<file path="config.mk">
export PLATFORM = asap7
export DESIGN_NAME = axis_packet_fifo
export DESIGN_NICKNAME = d
export VERILOG_FILES = /design/src/rtl/axis_packet_fifo.sv
export SDC_FILE = /design/constraint.sdc
export NUM_CORES = 2
export LEC_CHECK = 0
export BUFFER_PORTS_ARGS = -buffer_cell BUFx2_ASAP7_75t_R
export CAP_MARGIN = 20
export CELL_PAD_IN_SITES_DETAIL_PLACEMENT = 1
export CELL_PAD_IN_SITES_GLOBAL_PLACEMENT = 1
export CORE_MARGIN = 1.2
export CORE_UTILIZATION = 41
export CORNER = WC
export DETAILED_ROUTE_END_ITERATION = 10
export GPL_ROUTABILITY_DRIVEN = 0
export MAX_ROUTING_LAYER = M5
export PLACE_DENSITY_LB_ADDON = 0.05
export REMOVE_ABC_BUFFERS = 1
export SLEW_MARGIN = 20
export SYNTH_ARGS = -nofsm -noshare
export SYNTH_HDL_FRONTEND = slang
export SYNTH_SLANG_ARGS = --single-unit
</file>
<file path="constraint.sdc">
# times in ps, capacitances in fF
create_clock -name clk -period 1960 [get_ports clk]
set_clock_uncertainty 5 [all_clocks]
set_input_delay 392 -clock clk [delete_from_list [all_inputs] [get_ports clk]]
set_output_delay 392 -clock clk [all_outputs]
set_load 10 [all_outputs]
</file>
<file path="src/rtl/axis_packet_fifo.sv">
// AXI-Stream FIFO with cut-through or store-and-forward packet mode.
// Packets longer than the storage are rewound and drained instead of stalling.
module axis_packet_fifo #(
  parameter int AXIS_BYTES        = 1,
  parameter int AXIS_USER_BITS    = 1,
  parameter int LOG2_DEPTH        = 8,
  parameter int PACKET_MODE       = 1,
  parameter int ALMOST_FULL_LEVEL = 2**LOG2_DEPTH - 2
) (
  input  logic                      clk,
  input  logic                      sresetn,
  input  logic                      axis_i_tvalid,
  output logic                      axis_i_tready,
  input  logic [8*AXIS_BYTES-1:0]   axis_i_tdata,
  input  logic [AXIS_USER_BITS-1:0] axis_i_tuser,
  input  logic                      axis_i_tlast,
  output logic                      axis_o_tvalid,
  input  logic                      axis_o_tready,
  output logic [8*AXIS_BYTES-1:0]   axis_o_tdata,
  output logic [AXIS_USER_BITS-1:0] axis_o_tuser,
  output logic                      axis_o_tlast,
  output logic [LOG2_DEPTH:0]       fill_level_o,
  output logic                      almost_full_o,
  output logic                      drop_o
);

  localparam int DEPTH = 2**LOG2_DEPTH;
  localparam int PW    = LOG2_DEPTH + 1;
  localparam int DW    = 8*AXIS_BYTES;
  localparam int EW    = 1 + DW + AXIS_USER_BITS;
  localparam logic [PW-1:0] DEPTH_P = PW'(DEPTH);
  localparam logic [PW-1:0] LAST_P  = PW'(DEPTH - 1);
  localparam logic [PW-1:0] AF_P    = PW'(ALMOST_FULL_LEVEL);

  typedef enum logic {WRITE, DROP} state_t;

  state_t        state;
  logic [PW-1:0] wr_ptr, commit_ptr, rd_ptr;
  logic [PW-1:0] wr_nxt, commit_nxt, rd_nxt, fill_nxt;
  logic [EW-1:0] mem [DEPTH];
  logic          full, accept, oversize, wr_en, rd_en;

  assign full          = (wr_ptr - rd_ptr) == DEPTH_P;
  assign axis_i_tready = (state == DROP) || !full;
  assign accept        = axis_i_tvalid && axis_i_tready;

  // A non-last beat arriving when the open packet already fills all but
  // one slot can never be committed, so the packet is abandoned.
  assign oversize = (PACKET_MODE != 0) && (state == WRITE) && accept &&
                    !axis_i_tlast && ((wr_ptr - commit_ptr) == LAST_P);
  assign wr_en    = (state == WRITE) && accept && !oversize;
  assign rd_en    = (commit_ptr != rd_ptr) &&
                    (!axis_o_tvalid || axis_o_tready);

  always_comb begin
    wr_nxt = wr_ptr;
    if (oversize)
      wr_nxt = commit_ptr;
    else if (wr_en)
      wr_nxt = wr_ptr + PW'(1);
  end

  always_comb begin
    commit_nxt = commit_ptr;
    if (PACKET_MODE == 0)
      commit_nxt = wr_nxt;
    else if (wr_en && axis_i_tlast)
      commit_nxt = wr_ptr + PW'(1);
  end

  assign rd_nxt   = rd_en ? rd_ptr + PW'(1) : rd_ptr;
  assign fill_nxt = wr_nxt - rd_nxt;

  always_ff @(posedge clk or negedge sresetn) begin
    if (!sresetn) begin
      state         <= WRITE;
      wr_ptr        <= '0;
      commit_ptr    <= '0;
      rd_ptr        <= '0;
      fill_level_o  <= '0;
      almost_full_o <= 1'b0;
      drop_o        <= 1'b0;
      axis_o_tvalid <= 1'b0;
      axis_o_tdata  <= '0;
      axis_o_tuser  <= '0;
      axis_o_tlast  <= 1'b0;
    end else begin
      wr_ptr        <= wr_nxt;
      commit_ptr    <= commit_nxt;
      rd_ptr        <= rd_nxt;
      fill_level_o  <= fill_nxt;
      almost_full_o <= fill_nxt >= AF_P;
      drop_o        <= oversize;
      case (state)
        WRITE:   if (oversize) state <= DROP;
        DROP:    if (accept && axis_i_tlast) state <= WRITE;
        default: state <= WRITE;
      endcase
      if (rd_en) begin
        {axis_o_tlast, axis_o_tdata, axis_o_tuser} <=
          mem[rd_ptr[LOG2_DEPTH-1:0]];
        axis_o_tvalid <= 1'b1;
      end else if (axis_o_tready) begin
        axis_o_tvalid <= 1'b0;
      end
    end
  end

  always_ff @(posedge clk) begin
    if (wr_en)
      mem[wr_ptr[LOG2_DEPTH-1:0]] <=
        {axis_i_tlast, axis_i_tdata, axis_i_tuser};
  end

endmodule

</file>
# Yosys cells after proc, flatten, opt, wreduce, memory -nomap -nowiden
# Memories as Yosys holds them, arrays and structs flattened. A register that Yosys moved wholly into a read port is not among the register bits.
# Cells that the tools add are included.
[totals] ff_bits=40 ramBits=2560 out_inout_bits=23 word_cells=45 n_memories=1
[op_classes] addsub=5 magnitude_cmp=1 eq_ne=3 mux=10 bitwise_logic=1 reduce_logical=16
[memory_table] name="mem" depth=256 word_bits=10 rd=1 rd_clocked_by_memory_dff=1 wr=1 line="40" source="logic [EW-1:0] mem [DEPTH];"
[ops] operator="9-bit two-way mux" count=3
[ops] operator="9-bit subtractor" count=3
[ops] operator="9-bit by 1-bit adder with 9-bit output (second input constant)" count=2
[ops] operator="9-bit by 8-bit equality test with 1-bit output (second input constant)" count=1
[ops] operator="9-bit equality test (second input constant)" count=1
[ops] operator="9-bit by 8-bit >= comparator with 1-bit output (second input constant)" count=1
[ops] operator="9-bit != test" count=1
[ops] operator="1-bit logical AND" count=8
[ops] operator="1-bit two-way mux" count=6
[ops] operator="1-bit zero test" count=5
[ops] operator="1-bit logical OR" count=2
[ops] operator="1-bit case mux with 2 select lines" count=1
[ops] operator="2-bit nonzero test" count=1
[ops] operator="1-bit NOT" count=1

# Logic depth before layout (Yosys ltp)
[depth] word_depth=14 depth_mapped=22

# Worst setup path before layout
# OpenSTA, ideal clock, no wires.
[synth_path] path_kind="register to register" startpoint="register wr_ptr[1]" endpoint="register almost_full_o" setup_ps=33.0 arrival_ps=1100.4 t_required_ps=1922.0 setup_slack_ps=821.7 stages_incl_launch_ff=21 cell_sequence="DFFASRHQNx1 -> INVx1 -> OA211x2 -> OR3x1 -> NAND2x1 -> FAx1 -> FAx1 -> OR5x1 -> AOI211x1 -> AND2x2 -> AO221x1 -> OAI21x1 -> AO22x1 -> FAx1 -> AO31x2 -> AND5x1 -> OR2x2 -> OA31x2 -> OA21x2 -> AO32x1 -> BUFx3"
[synth_via] elab_chain_len=14 elab_cells_between_ends=17
[synth_lines] element="start: declaration" line="38" source="logic [PW-1:0] wr_ptr, commit_ptr, rd_ptr;"
[synth_lines] element="start signal: assignment" line="88" source="wr_ptr <= wr_nxt;"
[synth_lines] element="9-bit subtractor" line="43" source="assign full = (wr_ptr - rd_ptr) == DEPTH_P;"
[synth_lines] element="9-bit equality test" line="43"
[synth_lines] element="1-bit zero test" line="44" source="assign axis_i_tready = (state == DROP) || !full;"
[synth_lines] element="1-bit logical OR" line="44"
[synth_lines] element="1-bit logical AND" line="45" source="assign accept = axis_i_tvalid && axis_i_tready;"
[synth_lines] element="1-bit logical AND" line="49, 51"
[synth_lines] element="1-bit logical AND" line="49" source="assign oversize = (PACKET_MODE != 0) && (state == WRITE) && accept &&"
[synth_lines] element="1-bit logical AND" line="50" source="!axis_i_tlast && ((wr_ptr - commit_ptr) == LAST_P);"
[synth_lines] element="1-bit zero test" line="51" source="assign wr_en = (state == WRITE) && accept && !oversize;"
[synth_lines] element="1-bit logical AND" line="51"
[synth_lines] element="9-bit two-way mux" line="59" source="else if (wr_en)"
[synth_lines] element="9-bit two-way mux *" line="57" source="if (oversize)"
[synth_lines] element="9-bit subtractor *" line="72" source="assign fill_nxt = wr_nxt - rd_nxt;"
[synth_lines] element="9-bit by 8-bit >= comparator with 1-bit output *" line="92" source="almost_full_o <= fill_nxt >= AF_P;"
[synth_lines] element="end signal: assignment" line="81" source="almost_full_o <= 1'b0;"
[synth_lines] element="end signal: assignment" line="92"
[synth_lines] element="end: declaration" line="23" source="output logic almost_full_o,"
# Mark *: on every way between the ends. The rest lies on a longest branch, timed or not.
# A chain may end at the register's enable or synchronous reset.

# Final worst setup path
[layout_path] startpoint="register wr_ptr[3]" endpoint="memory mem[62][1] (netlist name)"
[layout_via] elab_chain_len=12 elab_cells_between_ends=14
[layout_lines] element="9-bit subtractor" line="43"
[layout_lines] element="9-bit equality test" line="43"
[layout_lines] element="1-bit zero test" line="44"
[layout_lines] element="1-bit logical OR" line="44"
[layout_lines] element="1-bit logical AND" line="45"
[layout_lines] element="1-bit logical AND" line="49, 51"
[layout_lines] element="1-bit logical AND" line="49"
[layout_lines] element="1-bit logical AND" line="50"
[layout_lines] element="1-bit zero test" line="51"
[layout_lines] element="1-bit logical AND" line="51"
[layout_lines] element="1-bit two-way mux" line="110" source="if (wr_en)"
[layout_lines] element="1-bit two-way mux (not written as such)" line="111" source="mem[wr_ptr[LOG2_DEPTH-1:0]] <="
[layout_lines] element="end: declaration" line="40"
# Several ways; a longest one is shown, not always the timed one.

==> flow_metrics.py <==
metrics = {
    "critical_path": {
        "critical_path_required_ps": 2099,
        "r2r_start": "wr_ptr[3]$_DFF_PN0_",
        "crit_start": "wr_ptr[3]$_DFF_PN0_",
        "end_kind": "flop",
        "path_class": "flop to flop",
        "r2r_cells": 15,
        "arrival_ps": 1554,
        "regToRegSetupSlack_ps": 545,
        "worst_setup_path_start_kind": "flop",
        "reg2reg_to": "mem[62][1]$_DFFE_PP_",
        "cp_max_fo": 36,
        "cp-endpoint": "mem[62][1]$_DFFE_PP_",
    },
    "clock_tree": {
        "clockRootBuffer": "BUFx16f",
        "clockBufferDepth": 4,
        "clock_sinks": 2610,
        "hold_buffers": 0,
        "cts_tree": "done",
        "cts-htree-levels": 4,
        "cts-resized-gates": 0,
        "clkSlewWorstSetupHoldPaths_ps": 24,
        "worstSkewPairLatency_ps": 174,
        "cts_setup_buffers": 0,
        "cts_buffers": 162,
    },
    "synth": {
        "synth.most_common_cell": "NAND2x1",
        "yosys-top-cells-area": "DFFHQNx1 41%, OA21x2 14%, NAND2x1 13%",
        "synth_xor_area_share_pct": 0.454,
        "ys_types": 43,
        "postSynthAreaPerCell_um2": 0.127,
        "yosys.area_share.adder_pct": 0.0956,
        "yosysTopAreaCell": "DFFHQNx1",
        "syn-instance-count": 14200,
        "synth-compound-area-share_pct": 28.9,
        "ys_seq_elements": 2610,
        "yosysSeqAreaShare_pct": 42.2,
        "yosys.area_share.simple_pct": 22.1,
        "ys_async_sr_fraction_pct": 1.92,
        "synth.top_cells.by_count": "2660 x NAND2x1, 2560 x DFFHQNx1, 2408 x OA21x2",
        "yosysTopAreaCellShare_pct": 41.1,
        "synthFlopType": "DFFHQNx1",
        "yosysWarnings": 1,
        "synth_comb_area_leader": "compound AO/OA/AOI/OAI gates",
        "netlist_area_um2": 1810,
    },
    "final_layout": {
        "fin_nets": 13700,
        "drive_gt1_share_pct": 37.0,
        "diodes": 0,
        "syn2layout_area_growth_pct": 3.87,
        "fin_area_um2": 1890,
    },
    "placement": {
        "dp_slack_ps": 577,
        "placed_area_um2": 1790,
        "hpwl_um": 30900,
        "portBuffers": 36,
    },
    "sta": {
        "finalSetupTns_ps": 0,
        "rsz0062_at_grt": "no",
        "period_share_pct": 72.2,
        "fmax_ghz": 0.707,
        "fin_ws_ps": 545,
        "min_period_ps": 1415,
        "timing.final.hold_violations": 0,
        "drv_slew": 0,
        "worst_pin_slew_ps": 254,
        "setup_violations": 0,
        "relSlewSlack_pct": 20.6,
    },
    "floorplanning": {
        "coreArea_um2": 4400,
        "die_area_um2": 4750,
        "rows": 245,
        "start_util_pct": 41.3,
        "ios": 37,
        "fp.dieW_um": 68.9,
        "dieHeight_um": 68.9,
    },
    "route": {
        "vias_per_cell": 8.67,
        "vias": 126000,
        "first_pass_iters": 7,
        "wl_per_cell_um": 3.51,
        "ant_nets": 0,
        "drt_iter0_drc": 2336,
        "drc": 0,
        "routed_wl_um": 50800,
    },
    "global_route": {
        "grt_pass1_vias": 115000,
        "overflow": 0,
        "grt_max_degree": 83,
        "gr-usage-all-layers_pct": 16.1,
        "grt_pass1_wl_um": 73100,
    },
    "flow_run": {
        "cap_violations": 0,
    },
    "status": {
        "status": "complete, no violations",
    },
    "power_and_ir_drop": {
        "peakVddDrop_uv": 1170,
        "p_leak_nw": 27200,
        "power.density_nw_per_um2": 2470,
    },
    "hold_path": {
        "hp-class": "flop to flop",
    },
}
[worst min path at each step]
stage                                     from                    to  slack [ps]  cells past startpoint
after floorplan           mem[89][2]$_DFFE_PP_  mem[89][2]$_DFFE_PP_          69                      1
after global placement    mem[89][2]$_DFFE_PP_  mem[89][2]$_DFFE_PP_          72                      1
after detailed placement  mem[83][8]$_DFFE_PP_  mem[83][8]$_DFFE_PP_          73                      1
after CTS                 mem[83][8]$_DFFE_PP_  mem[83][8]$_DFFE_PP_          74                      1
after global routing      mem[35][1]$_DFFE_PP_  mem[35][1]$_DFFE_PP_          75                      1
final                     mem[83][8]$_DFFE_PP_  mem[83][8]$_DFFE_PP_          73                      1
[state kept, by name, summed over array words and instances (netlist names)]
signal and count:
axis_o_tdata 8, commit_ptr 9, rd_ptr 9, fill_level_o 9
axis_o_tuser 1, axis_o_tvalid 1, state 1, almost_full_o 1
wr_ptr 9, mem 2560, axis_o_tlast 1, drop_o 1
[layer usage]
layer,wire length [µm],GRT usage [%]
M2,22900,31.9
M3,24700,25.5
M4,2560,1.22
M5,718,1.29
M6,0,-
M7,0,-
[layout make-up]
type | count | area (µm²)
fillers | 25900 | 2510
flip-flops and latches | 2610 | 765
clock inverters | 33 | 3.13
tie cells | 50 | 2.19
repair buffers | 571 | 58.6
multi-input cells | 9981 | 936
clock buffers | 253 | 86.3
well taps | 737 | 21.5
inverters | 257 | 11.5
[where the power goes]
part / total, mW / internal (mW) / leakage [nW] / switching (mW)
clock: 1.24 / 0.777 / 1950 / 0.466
sequential: 1.60 / 1.50 / 8550 / 0.0960
combinational: 1.80 / 0.794 / 16700 / 0.993
total: 4.65 / 3.07 / 27200 / 1.55
[logic make-up after synthesis]
logic type / after synthesis
flip-flops: 2610
buffers and inverters: 1650
adder cells (fa/ha/maj): 11
AO/OA/AOI/OAI: 5340
AND/OR/NAND/NOR: 4579
XOR/XNOR: 51
other: 1
[worst max-delay path, cell delays in order (launching register included)]
cell and delay, ps:
DFFASRHQNx1 179, INVx1 127, AO22x1 64, OR3x1 56, NAND2x1 32, FAx1 50, FAx1 98, OR5x1 74
AOI211x1 85, AOI21x1 81, AND3x1 69, AND2x2 75, BUFx2 118, NAND2x1 134, BUFx2 88, OA21x2 45
[layout by cell type, fill, tap and decap left out, drive strengths merged, types with 185 or more instances in the layout]
| cell type | synthesis | final |
|---|---|---|
| AND3 | 305 | 305 |
| DFFHQN | 2560 | 2560 |
| BUF | 1393 | 824 |
| AND2 | 1120 | 1120 |
| NAND2 | 2660 | 2660 |
| OA21 | 2408 | 2408 |
| AO21 | 2288 | 2288 |
| INV | 257 | 289 |
| OR2 | 185 | 185 |
| OA211 | 438 | 438 |
[metrics by stage]
stage	instances	hold slack [ps]	util [%]	total power, mW
after floorplan	12900	69.2	-	3.18
after global placement	14000	72.3	40.3	3.42
after detailed placement	14200	73.2	40.7	3.44
after CTS	14500	73.6	42.8	4.66
after global routing	14500	75.1	42.9	4.78
final	14500	72.6	42.9	4.65
(Power assumes the default switching activity.)
